$ cat config.mk
export PLATFORM = asap7
export DESIGN_NAME = bistprj_mbist_ctrl
export DESIGN_NICKNAME = d
export VERILOG_FILES = /design/src/rtl/bistprj_mbist_ctrl.sv
export SDC_FILE = /design/constraint.sdc
export NUM_CORES = 1
export LEC_CHECK = 0
export CAP_MARGIN = 20
export CELL_PAD_IN_SITES_DETAIL_PLACEMENT = 0
export CELL_PAD_IN_SITES_GLOBAL_PLACEMENT = 1
export CORE_MARGIN = 1.2
export CORE_UTILIZATION = 40
export CORNER = WC
export DETAILED_ROUTE_END_ITERATION = 10
export DONT_BUFFER_PORTS = 1
export PLACE_DENSITY_LB_ADDON = 0.2
export SYNTH_ARGS = -nofsm -noshare
export SYNTH_HDL_FRONTEND = slang
export SYNTH_SLANG_ARGS = --single-unit
$ cat constraint.sdc
# times in ps, capacitances in fF
create_clock -name MAS_CLK -period 810 [get_ports MAS_CLK]
set_clock_uncertainty 20 [all_clocks]
set_input_delay 162 -clock MAS_CLK [delete_from_list [all_inputs] [get_ports MAS_CLK]]
set_output_delay 162 -clock MAS_CLK [all_outputs]
set_load 10 [all_outputs]
$ cat src/rtl/bistprj_mbist_ctrl.sv
// March C- memory BIST controller: sequences a single-port SRAM through six March elements.
// Define BIST_DIAG_EN to add first-mismatch address/syndrome capture (BIST_FAIL_ADDR/BIST_FAIL_SYND).
module bistprj_mbist_ctrl #(
   parameter int ADDR_W = 4,
   parameter int DATA_W = 8
) (
   input  logic              MAS_CLK,
   input  logic              MAS_RST,
   input  logic              BIST_START,
   output logic              BIST_BUSY,
   output logic              BIST_DONE,
   output logic              BIST_FAIL,
`ifdef BIST_DIAG_EN
   output logic [ADDR_W-1:0] BIST_FAIL_ADDR,
   output logic [DATA_W-1:0] BIST_FAIL_SYND,
`endif
   output logic              MEM_CE,
   output logic              MEM_WE,
   output logic [ADDR_W-1:0] MEM_ADDR,
   output logic [DATA_W-1:0] MEM_WDATA,
   input  logic [DATA_W-1:0] MEM_RDATA
);

   typedef enum logic [3:0] {IDLE, M0, M1, M2, M3, M4, M5, DRAIN, FIN} state_t;

   localparam logic [ADDR_W-1:0] ADDR_LAST = '1;

   state_t            state, state_n;
   logic [ADDR_W-1:0] addr, addr_n;
   logic              phase, phase_n;
   logic              start_q, start_edge, run_start;
   logic              down, last_op, last_addr;
   logic              ce_n, we_n;
   logic [DATA_W-1:0] wdata_n, exp_n, exp_q;
   logic              cmp_valid, mismatch;
   logic [DATA_W-1:0] cmp_exp;

   assign start_edge = BIST_START & ~start_q;
   assign run_start  = start_edge & ((state == IDLE) | (state == FIN));
   assign mismatch   = cmp_valid & (MEM_RDATA != cmp_exp);

   always_ff @(posedge MAS_CLK) begin
      if (MAS_RST) begin
         state   <= IDLE;
         addr    <= '0;
         phase   <= 1'b0;
         start_q <= 1'b0;
      end else begin
         state   <= state_n;
         addr    <= addr_n;
         phase   <= phase_n;
         start_q <= BIST_START;
      end
   end

   // phase 0 = read, phase 1 = write; M0 and M5 use a single operation per address
   always_comb begin
      state_n   = state;
      addr_n    = addr;
      phase_n   = phase;
      down      = (state == M3) || (state == M4);
      last_op   = (state == M0) || (state == M5) || phase;
      last_addr = down ? (addr == '0) : (addr == ADDR_LAST);
      case (state)
         IDLE, FIN: begin
            if (run_start) begin
               state_n = M0;
               addr_n  = '0;
               phase_n = 1'b0;
            end
         end
         M0, M1, M2, M3, M4, M5: begin
            if (!last_op) begin
               phase_n = 1'b1;
            end else begin
               phase_n = 1'b0;
               if (!last_addr) begin
                  addr_n = down ? addr - ADDR_W'(1) : addr + ADDR_W'(1);
               end else begin
                  addr_n = '0;
                  case (state)
                     M0:      state_n = M1;
                     M1:      state_n = M2;
                     M2:      begin state_n = M3; addr_n = ADDR_LAST; end
                     M3:      begin state_n = M4; addr_n = ADDR_LAST; end
                     M4:      state_n = M5;
                     default: state_n = DRAIN;
                  endcase
               end
            end
         end
         DRAIN:   state_n = FIN;
         default: state_n = IDLE;
      endcase
   end

   // NOTE: access fields are decoded from the *next* state so the registered outputs line up
   // with the state they describe, without an extra cycle of latency.
   always_comb begin
      ce_n    = 1'b0;
      we_n    = 1'b0;
      wdata_n = '0;
      exp_n   = '0;
      case (state_n)
         M0: begin
            ce_n = 1'b1;
            we_n = 1'b1;
         end
         M1, M3: begin
            ce_n    = 1'b1;
            we_n    = phase_n;
            wdata_n = {DATA_W{phase_n}};
         end
         M2, M4: begin
            ce_n  = 1'b1;
            we_n  = phase_n;
            exp_n = '1;
         end
         M5:      ce_n = 1'b1;
         default: ;
      endcase
   end

   always_ff @(posedge MAS_CLK) begin
      if (MAS_RST) begin
         BIST_BUSY <= 1'b0;
         BIST_DONE <= 1'b0;
         BIST_FAIL <= 1'b0;
         MEM_CE    <= 1'b0;
         MEM_WE    <= 1'b0;
         MEM_ADDR  <= '0;
         MEM_WDATA <= '0;
         exp_q     <= '0;
         cmp_valid <= 1'b0;
         cmp_exp   <= '0;
      end else begin
         BIST_BUSY <= (state_n != IDLE) && (state_n != FIN);
         BIST_DONE <= (state_n == FIN);
         MEM_CE    <= ce_n;
         MEM_WE    <= we_n;
         MEM_ADDR  <= addr_n;
         MEM_WDATA <= wdata_n;
         exp_q     <= exp_n;
         cmp_valid <= MEM_CE & ~MEM_WE;
         cmp_exp   <= exp_q;
         if (run_start)     BIST_FAIL <= 1'b0;
         else if (mismatch) BIST_FAIL <= 1'b1;
      end
   end

`ifdef BIST_DIAG_EN
   logic [ADDR_W-1:0] cmp_addr;

   always_ff @(posedge MAS_CLK) begin
      if (MAS_RST) begin
         cmp_addr       <= '0;
         BIST_FAIL_ADDR <= '0;
         BIST_FAIL_SYND <= '0;
      end else begin
         cmp_addr <= MEM_ADDR;
         if (run_start) begin
            BIST_FAIL_ADDR <= '0;
            BIST_FAIL_SYND <= '0;
         end else if (mismatch && !BIST_FAIL) begin
            BIST_FAIL_ADDR <= cmp_addr;
            BIST_FAIL_SYND <= MEM_RDATA ^ cmp_exp;
         end
      end
   end
`endif

endmodule

==> results_dict.tcl, run 1 <==
set metrics [dict create \
    worst_slack_ps 232 \
    die_width_microns 9.40 \
    ys_warn_count 1 \
    regMostFlops "MEM_ADDR" \
    dp_hpwl_microns 277 \
    ys_async_sr_fraction 0 \
    hold_viol_final 0 \
    critPathKind "flop to output pin" \
    antennaDiodeCount 0 \
    ys_seq_area_frac 0.267 \
    cts_made_buffers 3 \
    ant_nets 0 \
    outcome "finished clean" \
    postCtsSetupRepairBufs 0 \
    netlist_instances 170 \
    p_leak_uw 0.265 \
    h-tree-depth 1 \
    die_h_microns 9.40 \
    grt_use_total 0.0507 \
    min_path_type "flop to flop" \
    final_cells 208 \
    largest_reg_flops 4 \
    row_count 25 \
    core-area_sq_um 46.7 \
    cts_resized 0 \
    clock_latency_ps 68 \
    grt_pass1_vias 1271 \
    min_from "exp_q[6]" \
    slew_violations 0 \
    pre_cts_ws_ps 252 \
    finalCritPeriodShare 0.713 \
    place_inst 204 \
    ctsHoldBuffers 0 \
    dpl_cell_area_sq_um 19.7 \
    finalSetupTns_ps 0 \
    drv_cap 0 \
    fin_nets 170 \
    cp-end-kind "output pin" \
    cts_buffer_depth 2 \
    drive_above_1_share 0.272 \
    syn_avg_cell_area_sq_um 0.115 \
    via_per_inst 6.65 \
    dieArea_sq_um 88.4 \
    slowest_stage "INVx4" \
    syn_nets 181 \
    path_delay_family "buffers and inverters" \
    clk_pin_slew_ps 50 \
    crit_path_max_incr_delay_ps 114 \
    r2r-start "BIST_DONE" \
    crit_fanout 7 \
    slew_headroom 0.252 \
    synth-seq-cells 18 \
    worst_slew_pin_slew_ps 239 \
    post_drt_wl_per_cell_microns 1.72 \
    pwr_density_cell_nw_per_um2 1900 \
    area_growth_pct 2.15 \
    place_congestion 0.476 \
    clock_sinks 18 \
    worstSetupStartpoint "MEM_WDATA[0]" \
    grt_max_degree 17 \
    grt_first_pass_wirelength_microns 575 \
    rsz0062_at_grt "no" \
    routed_wl_microns 358 \
    io-pin-count 28 \
    reg.largest.list "MEM_ADDR (4), state (3)" \
    start_kind "flop" \
    globalRouteOverflowTotal 0 \
    synth_flop_cell "DFFHQNx1" \
    syn-cell-area_sq_um 19.6 \
    clock-root-buffer "BUFx2" \
    numPortBuffers 0 \
    fin_area_sq_um 20.0 \
    drt_iter0_drc 56 \
    max_freq_ghz 1.73 \
    synth_cell_types 31 \
    drc_errors 0 \
    start_util 0.421 \
    crit_buf_inv 2 \
    peakVddDrop_mv 0.432 \
    crit_chain "INVx4, BUFx3" \
    min_period_ps 578 \
    vias 1383 \
    drtPass1Iterations 4 \
    cp.required_ps 628 \
    arrival_ps 396 \
    cts_tree "done" \
    setup_viol 0 \
]
worst reg2reg max path, delay by kind of cell, from the launching register on:
family          cells  stage delay [ps]
buf+inv             1              103
compound gates      3              145
simple gates        2              124
flops               1              157
worst paths after layout:
path | to | slack (ps) | cells after the start
hold reg to reg | cmp_exp[6] | 50 | 1
setup reg to reg | MEM_WE | 246 | 6
hold / removal | cmp_exp[6] | 50 | 1
setup / recovery | MEM_WDATA[7] | 232 | 2
where the power goes:
group	internal [uW]	leakage, uW	switching, uW
sequential	21.1	0.0466	0.552
combinational	1.95	0.213	3.06
clock	4.73	0.00471	6.51
total	27.8	0.265	10.1
per-stage QoR:
stage	power [uW]	utilization	hold WS [ps]
after CTS	38.5	0.430	50.5
after detailed placement	27.8	0.423	51.0
after global routing	39.5	0.430	50.1
final	38.2	0.430	50.1
after floorplan	28.0	-	51.7
after global placement	27.9	0.423	52.1
cells in the mapped netlist (all sizes together) (2+ instances only):
cell type | n | area, sq um
INV | 20 | 0.904
DFFHQN | 18 | 5.25
BUF | 17 | 1.50
AND3 | 14 | 1.22
AND2 | 10 | 0.933
NAND2 | 9 | 0.787
OR3 | 9 | 0.787
AO21 | 8 | 0.700
NOR2 | 8 | 0.700
OA211 | 8 | 0.933
OA21 | 8 | 0.816
OR4 | 8 | 0.816
AND4 | 6 | 0.612
AOI21 | 5 | 0.583
AOI211 | 4 | 0.700
OAI21 | 3 | 0.350
OR2 | 3 | 0.262
XNOR2 | 2 | 0.321
XOR2 | 2 | 0.321
cell type report:
cell class / count / area [sq um]
fill: 228 / 26.6
multi-input combinational: 115 / 12.0
sequential: 18 / 5.25
tap: 50 / 1.46
inverter: 20 / 0.948
clock buffer: 4 / 0.335
timing repair buffer: 1 / 0.0875
layer usage:
layer	part of all wire	vias up	global-route usage	wire (microns)
M5	0.028	0	0.0135	10
M1	-	565	-	-
M6	0	0	0	0
M4	0.11	11	0.0194	41
M3	0.44	94	0.0957	159
M7	0	-	0	0
M2	0.41	713	0.117	146
cells in the final DEF (no fill, tap or decap):
cell type and n:
NOR2x1 8, AO21x1 8, INVx4 1, OA21x2 8
AND4x1 6, BUFx3 1, MAJx2 1, INVx1 17
AND2x2 9, DFFHQNx1 18, OAI22x1 1, OR4x1 8
OR2x2 3, AOI21x1 5, AO221x1 1, AO32x1 1
OAI21x1 3, OA211x2 8, BUFx2 3, AND5x1 1
AND3x1 14, AND2x4 1, BUFx4f 1, NAND3x1 1
XOR2x2 2, NOR3x1 1, AO33x2 1, INVx2 2
XNOR2x2 2, NAND2x1 9, OR3x1 9, AOI211x1 4
logic make-up (layout without fill, tap and decap cells):
kind of cell	count (synthesis)	count (layout)	synth area share
simple gates	70	70	0.334
compound gates	40	40	0.236
buf+inv	37	25	0.123
fa+ha+maj	1	1	0.00669
xor+xnor	4	4	0.0327
flops	18	18	0.267
Note: power is estimated with default switching activity, not from simulation.
==> run 2: changes to the inputs <==
clock period = 563 ps   (was 810 ps; I/O delays follow)
==> run 2 against run 1 <==
  * First-iteration DRC count decreased by 11%
  * Clock power rose by 49%
  * Largest power group unchanged
  * Register-to-register slack worse by 170 ps
==> results_dict.tcl, run 2 (synthesis gave the netlist of run 1 again) <==
set metrics [dict create \
    routed_wl_microns 384 \
    ant_nets 0 \
    clock_latency_ps 69 \
    setup_viol 0 \
    place_congestion 0.477 \
    p_clk_frac 0.298 \
    final_common_cell "DFFHQNx1" \
    outcome "finished clean" \
    swShare 0.274 \
    post_drt_wl_per_cell_microns 1.73 \
    pwr-share-comb 0.150 \
    cts_made_buffers 3 \
    cp-end-kind "output pin" \
    clock-root-buffer "BUFx2" \
    numPortBuffers 0 \
    grt_pass1_vias 1365 \
    switchingPower_uw 15.3 \
    drc_errors 0 \
    antennaDiodeCount 0 \
    drtPass1Iterations 4 \
    regMostFlops "MEM_ADDR" \
    die_h_microns 9.40 \
    die_width_microns 9.40 \
    holdWs_ps 5.20 \
    max_freq_ghz 2.02 \
    crit_fanout 8 \
    row_count 25 \
    core-area_sq_um 46.7 \
    critPathKind "flop to output pin" \
    finalSetupTns_ps 0 \
    fin_area_sq_um 21.1 \
    report.power.total_uw 55.9 \
    drive_above_1_share 0.331 \
    pwr_density_cell_nw_per_um2 2650 \
    clock_sinks 18 \
    grt_first_pass_wirelength_microns 620 \
    area_growth_pct 7.50 \
    dp_hpwl_microns 298 \
    cts_resized 0 \
    dieArea_sq_um 88.4 \
    cts_buffer_depth 2 \
    min_period_ps 495 \
    io-pin-count 28 \
    grt_use_total 0.0546 \
    globalRouteOverflowTotal 0 \
    grt_max_degree 11 \
    vias 1479 \
    reg.largest.list "MEM_ADDR (4), state (3)" \
    p_int_uw 40.3 \
    arrival_ps 363 \
    worst_slew_pin_slew_ps 253 \
    largest_reg_flops 4 \
    final_cells 222 \
    p_leak_uw 0.289 \
    drt_iter0_drc 50 \
    power_frac_seq 0.552 \
    layout_common_cells "DFFHQNx1, INVx1, BUFx2" \
    via_per_inst 6.66 \
    dpl_cell_area_sq_um 20.5 \
    drv_cap 0 \
    postCtsSetupRepairBufs 0 \
    rsz0062_at_grt "no" \
    h-tree-depth 1 \
    slew_violations 0 \
    ctsHoldBuffers 1 \
    start_kind "flop" \
    cts_tree "done" \
    place_inst 215 \
    peakVddDrop_mv 0.690 \
    cp.required_ps 430 \
    clk_pin_slew_ps 53 \
    fin_nets 184 \
    slew_headroom 0.208 \
    start_util 0.421 \
    finalCritPeriodShare 0.879 \
    min_path_type "input port to flop" \
    hold_viol_final 0 \
]
## run 2: changes by cell type in the layout (fill, tap and decap cells not counted), sizes merged
cell  change
BUF      +14
## run 2: stage by stage
stage / worst slack [ps] / utilization
floorplan: 82.4 / -
global placement: 84.2 / 0.440
detailed placement: 79.8 / 0.440
CTS: 66.7 / 0.449
global route: 52.4 / 0.452
finish: 67.9 / 0.452
## run 2: critical path: stages (launching register included)
cell and delay [ps]:
DFFHQNx1 110, BUFx2 60, INVx1 47, BUFx2 74
## run 2: power groups by stage
stage               Clock [uW]  Sequential, uW  Combinational (uW)
floorplan                    0            32.0                8.13
global placement             0            32.2                8.02
detailed placement           0            32.2                8.03
CTS                       17.0            30.9                8.21
global route              17.9            30.9                8.83
finish                    16.7            30.9                8.41
## run 2: path summary, 6_finish.rpt
path                             startpoint           end  slack [ps]  cells past startpoint
worst max-delay path            MEM_ADDR[0]   MEM_ADDR[0]          68                      3
worst min-delay path                MAS_RST        MEM_WE           5                      1
worst max register to register     state[1]  MEM_WDATA[0]          73                      6
worst min register to register     exp_q[6]    cmp_exp[6]          51                      1
## run 2: per-layer routing
metal  vias to the layer above  wire length, microns  global-route usage
M7                           -                     0                   0
M5                           0                    10              0.0159
M6                           0                     0                   0
M4                          11                    36              0.0190
M3                          76                   181               0.105
M1                         593                     -                   -
M2                         799                   156               0.126
## run 2: cell type report
| cell class | count | area (sq um) |
|---|---|---|
| sequential | 18 | 5.25 |
| timing repair buffer | 15 | 1.14 |
| multi-input combinational | 115 | 12.0 |
| fill | 241 | 25.6 |
| clock buffer | 4 | 0.335 |
| tap | 50 | 1.46 |
| inverter | 20 | 0.948 |
==> run 3: changes to the inputs <==
CELL_PAD_IN_SITES_DETAIL_PLACEMENT = not set   (was 0)
CELL_PAD_IN_SITES_GLOBAL_PLACEMENT = not set   (was 1)
REMOVE_ABC_BUFFERS = 1   (was not set)
==> run 3 against run 2 <==
  * Routed wire length up 1.0%
  * Combinational power fell by 5.1%
  * Via count down 1.5%
  * Critical endpoint is now MEM_WDATA[0]
  * Highest routed layer unchanged
==> results_dict.tcl, run 3 (synthesis gave the netlist of run 1 again) <==
set metrics [dict create \
    min_from "MAS_RST" \
    grt_use_total 0.0548 \
    regMostFlops "MEM_ADDR" \
    place_inst 216 \
    io-pin-count 28 \
    crit_chain "INVx1, OR4x1, AO32x1, OA21x2, XNOR2x2, AND4x1" \
    fin_area_sq_um 21.0 \
    die_h_microns 9.40 \
    ant_nets 0 \
    area_growth_pct 7.13 \
    m2_length_microns 152 \
    grt_max_degree 13 \
    final_cells 221 \
    slew_violations 0 \
    core-area_sq_um 46.7 \
    clock-root-buffer "BUFx2" \
    peakVddDrop_mv 0.565 \
    min_path_type "input port to flop" \
    row_count 25 \
    arrival_ps 532 \
    dpl_cell_area_sq_um 20.6 \
    min_period_ps 500 \
    cts_tree "done" \
    hold_viol_final 0 \
    drive_above_1_share 0.327 \
    wl_m3_microns 179 \
    vias 1457 \
    slew_headroom 0.202 \
    final_common_cell "DFFHQNx1" \
    fin_nets 183 \
    reg2regPathDepth 6 \
    max_freq_ghz 2.00 \
    pwr_density_cell_nw_per_um2 2650 \
    regToRegSetupSlack_ps 63 \
    routed_wl_microns 388 \
    utilization 0.451 \
    setup_viol 0 \
    r2r_end "MEM_WDATA[0]" \
    start_util 0.421 \
    post_drt_wl_per_cell_microns 1.76 \
    r2r-start "state[0]" \
    nFillCells 245 \
    clock_latency_ps 69 \
    antennaDiodeCount 0 \
    via_per_inst 6.59 \
    h-tree-depth 1 \
    wl_m4_microns 45 \
    cts_made_buffers 3 \
    slowest_stage "DFFHQNx1" \
    critPathKind "flop to flop" \
    crit_path_max_incr_delay_ps 143 \
    p_leak_uw 0.289 \
    cts_buffer_depth 2 \
    crit_fanout 12 \
    dieArea_sq_um 88.4 \
    worst_slew_pin_slew_ps 255 \
    holdPathStages 1 \
    rsz0062_at_grt "no" \
    place_congestion 0.497 \
    drv_cap 0 \
    postCtsSetupRepairBufs 0 \
    worst_slack_ps 63.2 \
    min_to "cmp_exp[6]" \
    layout_common_cells "DFFHQNx1, INVx1, BUFx2" \
    globalRouteOverflowTotal 0 \
    drt_iter0_drc 41 \
    cp-end-kind "flop" \
    dp_hpwl_microns 303 \
    largest_reg_flops 4 \
    clk_pin_slew_ps 50 \
    finalCritPeriodShare 0.888 \
    clock_sinks 18 \
    pre_cts_ws_ps 70.3 \
    grt_first_pass_wirelength_microns 624 \
    grt_pass1_vias 1368 \
    reg.largest.list "MEM_ADDR (4), state (3)" \
    drtPass1Iterations 3 \
    outcome "finished clean" \
    die_width_microns 9.40 \
    numPortBuffers 0 \
    cp.required_ps 595 \
    drc_errors 0 \
    start_kind "flop" \
]
run 3: changes by cell type in the layout (fill, tap and decap cells not counted), sizes merged:
cell	change
BUF	-1
run 3: power breakdown:
group | switching [uW] | internal, uW | leakage, uW | total (uW)
registers | 0.642 | 30.4 | 0.0466 | 31.1
clock network | 9.77 | 6.80 | 0.00471 | 16.6
logic | 4.77 | 2.97 | 0.238 | 7.98
run 3: cell type report:
| cell class | count | area, sq um | area share |
|---|---|---|---|
| Tap cell | 50 | 1.46 | 0.0693 |
| Inverter | 20 | 0.948 | 0.0451 |
| Clock buffer | 4 | 0.335 | 0.0160 |
| Multi-Input combinational cell | 115 | 12.0 | 0.569 |
| Timing Repair Buffer | 14 | 1.06 | 0.0506 |
| Sequential cell | 18 | 5.25 | 0.250 |
run 3: stage by stage:
| step | power [uW] | hold slack (ps) | TNS (ps) |
|---|---|---|---|
| 3_3_place_gp | 40.1 | 51.4 | 0 |
| 6_report | 55.6 | 3.48 | 0 |
| 2_1_floorplan | 39.2 | 50.2 | -1278 |
| 3_5_place_dp | 40.1 | 52.0 | 0 |
| 4_1_cts | 55.5 | 1.05 | 0 |
| 5_1_grt | 57.3 | 0.491 | 0 |
run 3: what timing repair did:
| action | 4_1_cts | 5_1_grt |
|---|---|---|
| resized for setup | 0 | 0 |
| hold buffers | 0 | 1 |
| endpoints found under the hold margin | 0 | 3 |
run 3: worst max path at each step:
stage,from,endpoint,slack (ps),cells past startpoint
after floorplan,MEM_WDATA[0],MEM_WDATA[0],-160,1
after global placement,state[0],MEM_WDATA[0],77,6
after detailed placement,state[0],MEM_WDATA[0],70,6
after CTS,MEM_ADDR[0],MEM_ADDR[0],67,3
after global routing,state[0],MEM_WDATA[0],48,6
final,state[0],MEM_WDATA[0],63,6
run 3: critical path: cells and delay by family, from the launching register on:
family                 cells  cell delay, ps
buffers and inverters      1              61
flip-flops                 1             143
XOR/XNOR                   1              45
AO/OA/AOI/OAI              2             100
AND/OR/NAND/NOR            2             114
run 3: layer usage:
layer,global-route usage,part of all wire,up-vias
M7,0,0,-
M6,0,0,0
M5,0.0188,0.028,0
M4,0.0167,0.12,18
M3,0.104,0.46,86
M2,0.127,0.39,762
M1,-,-,591
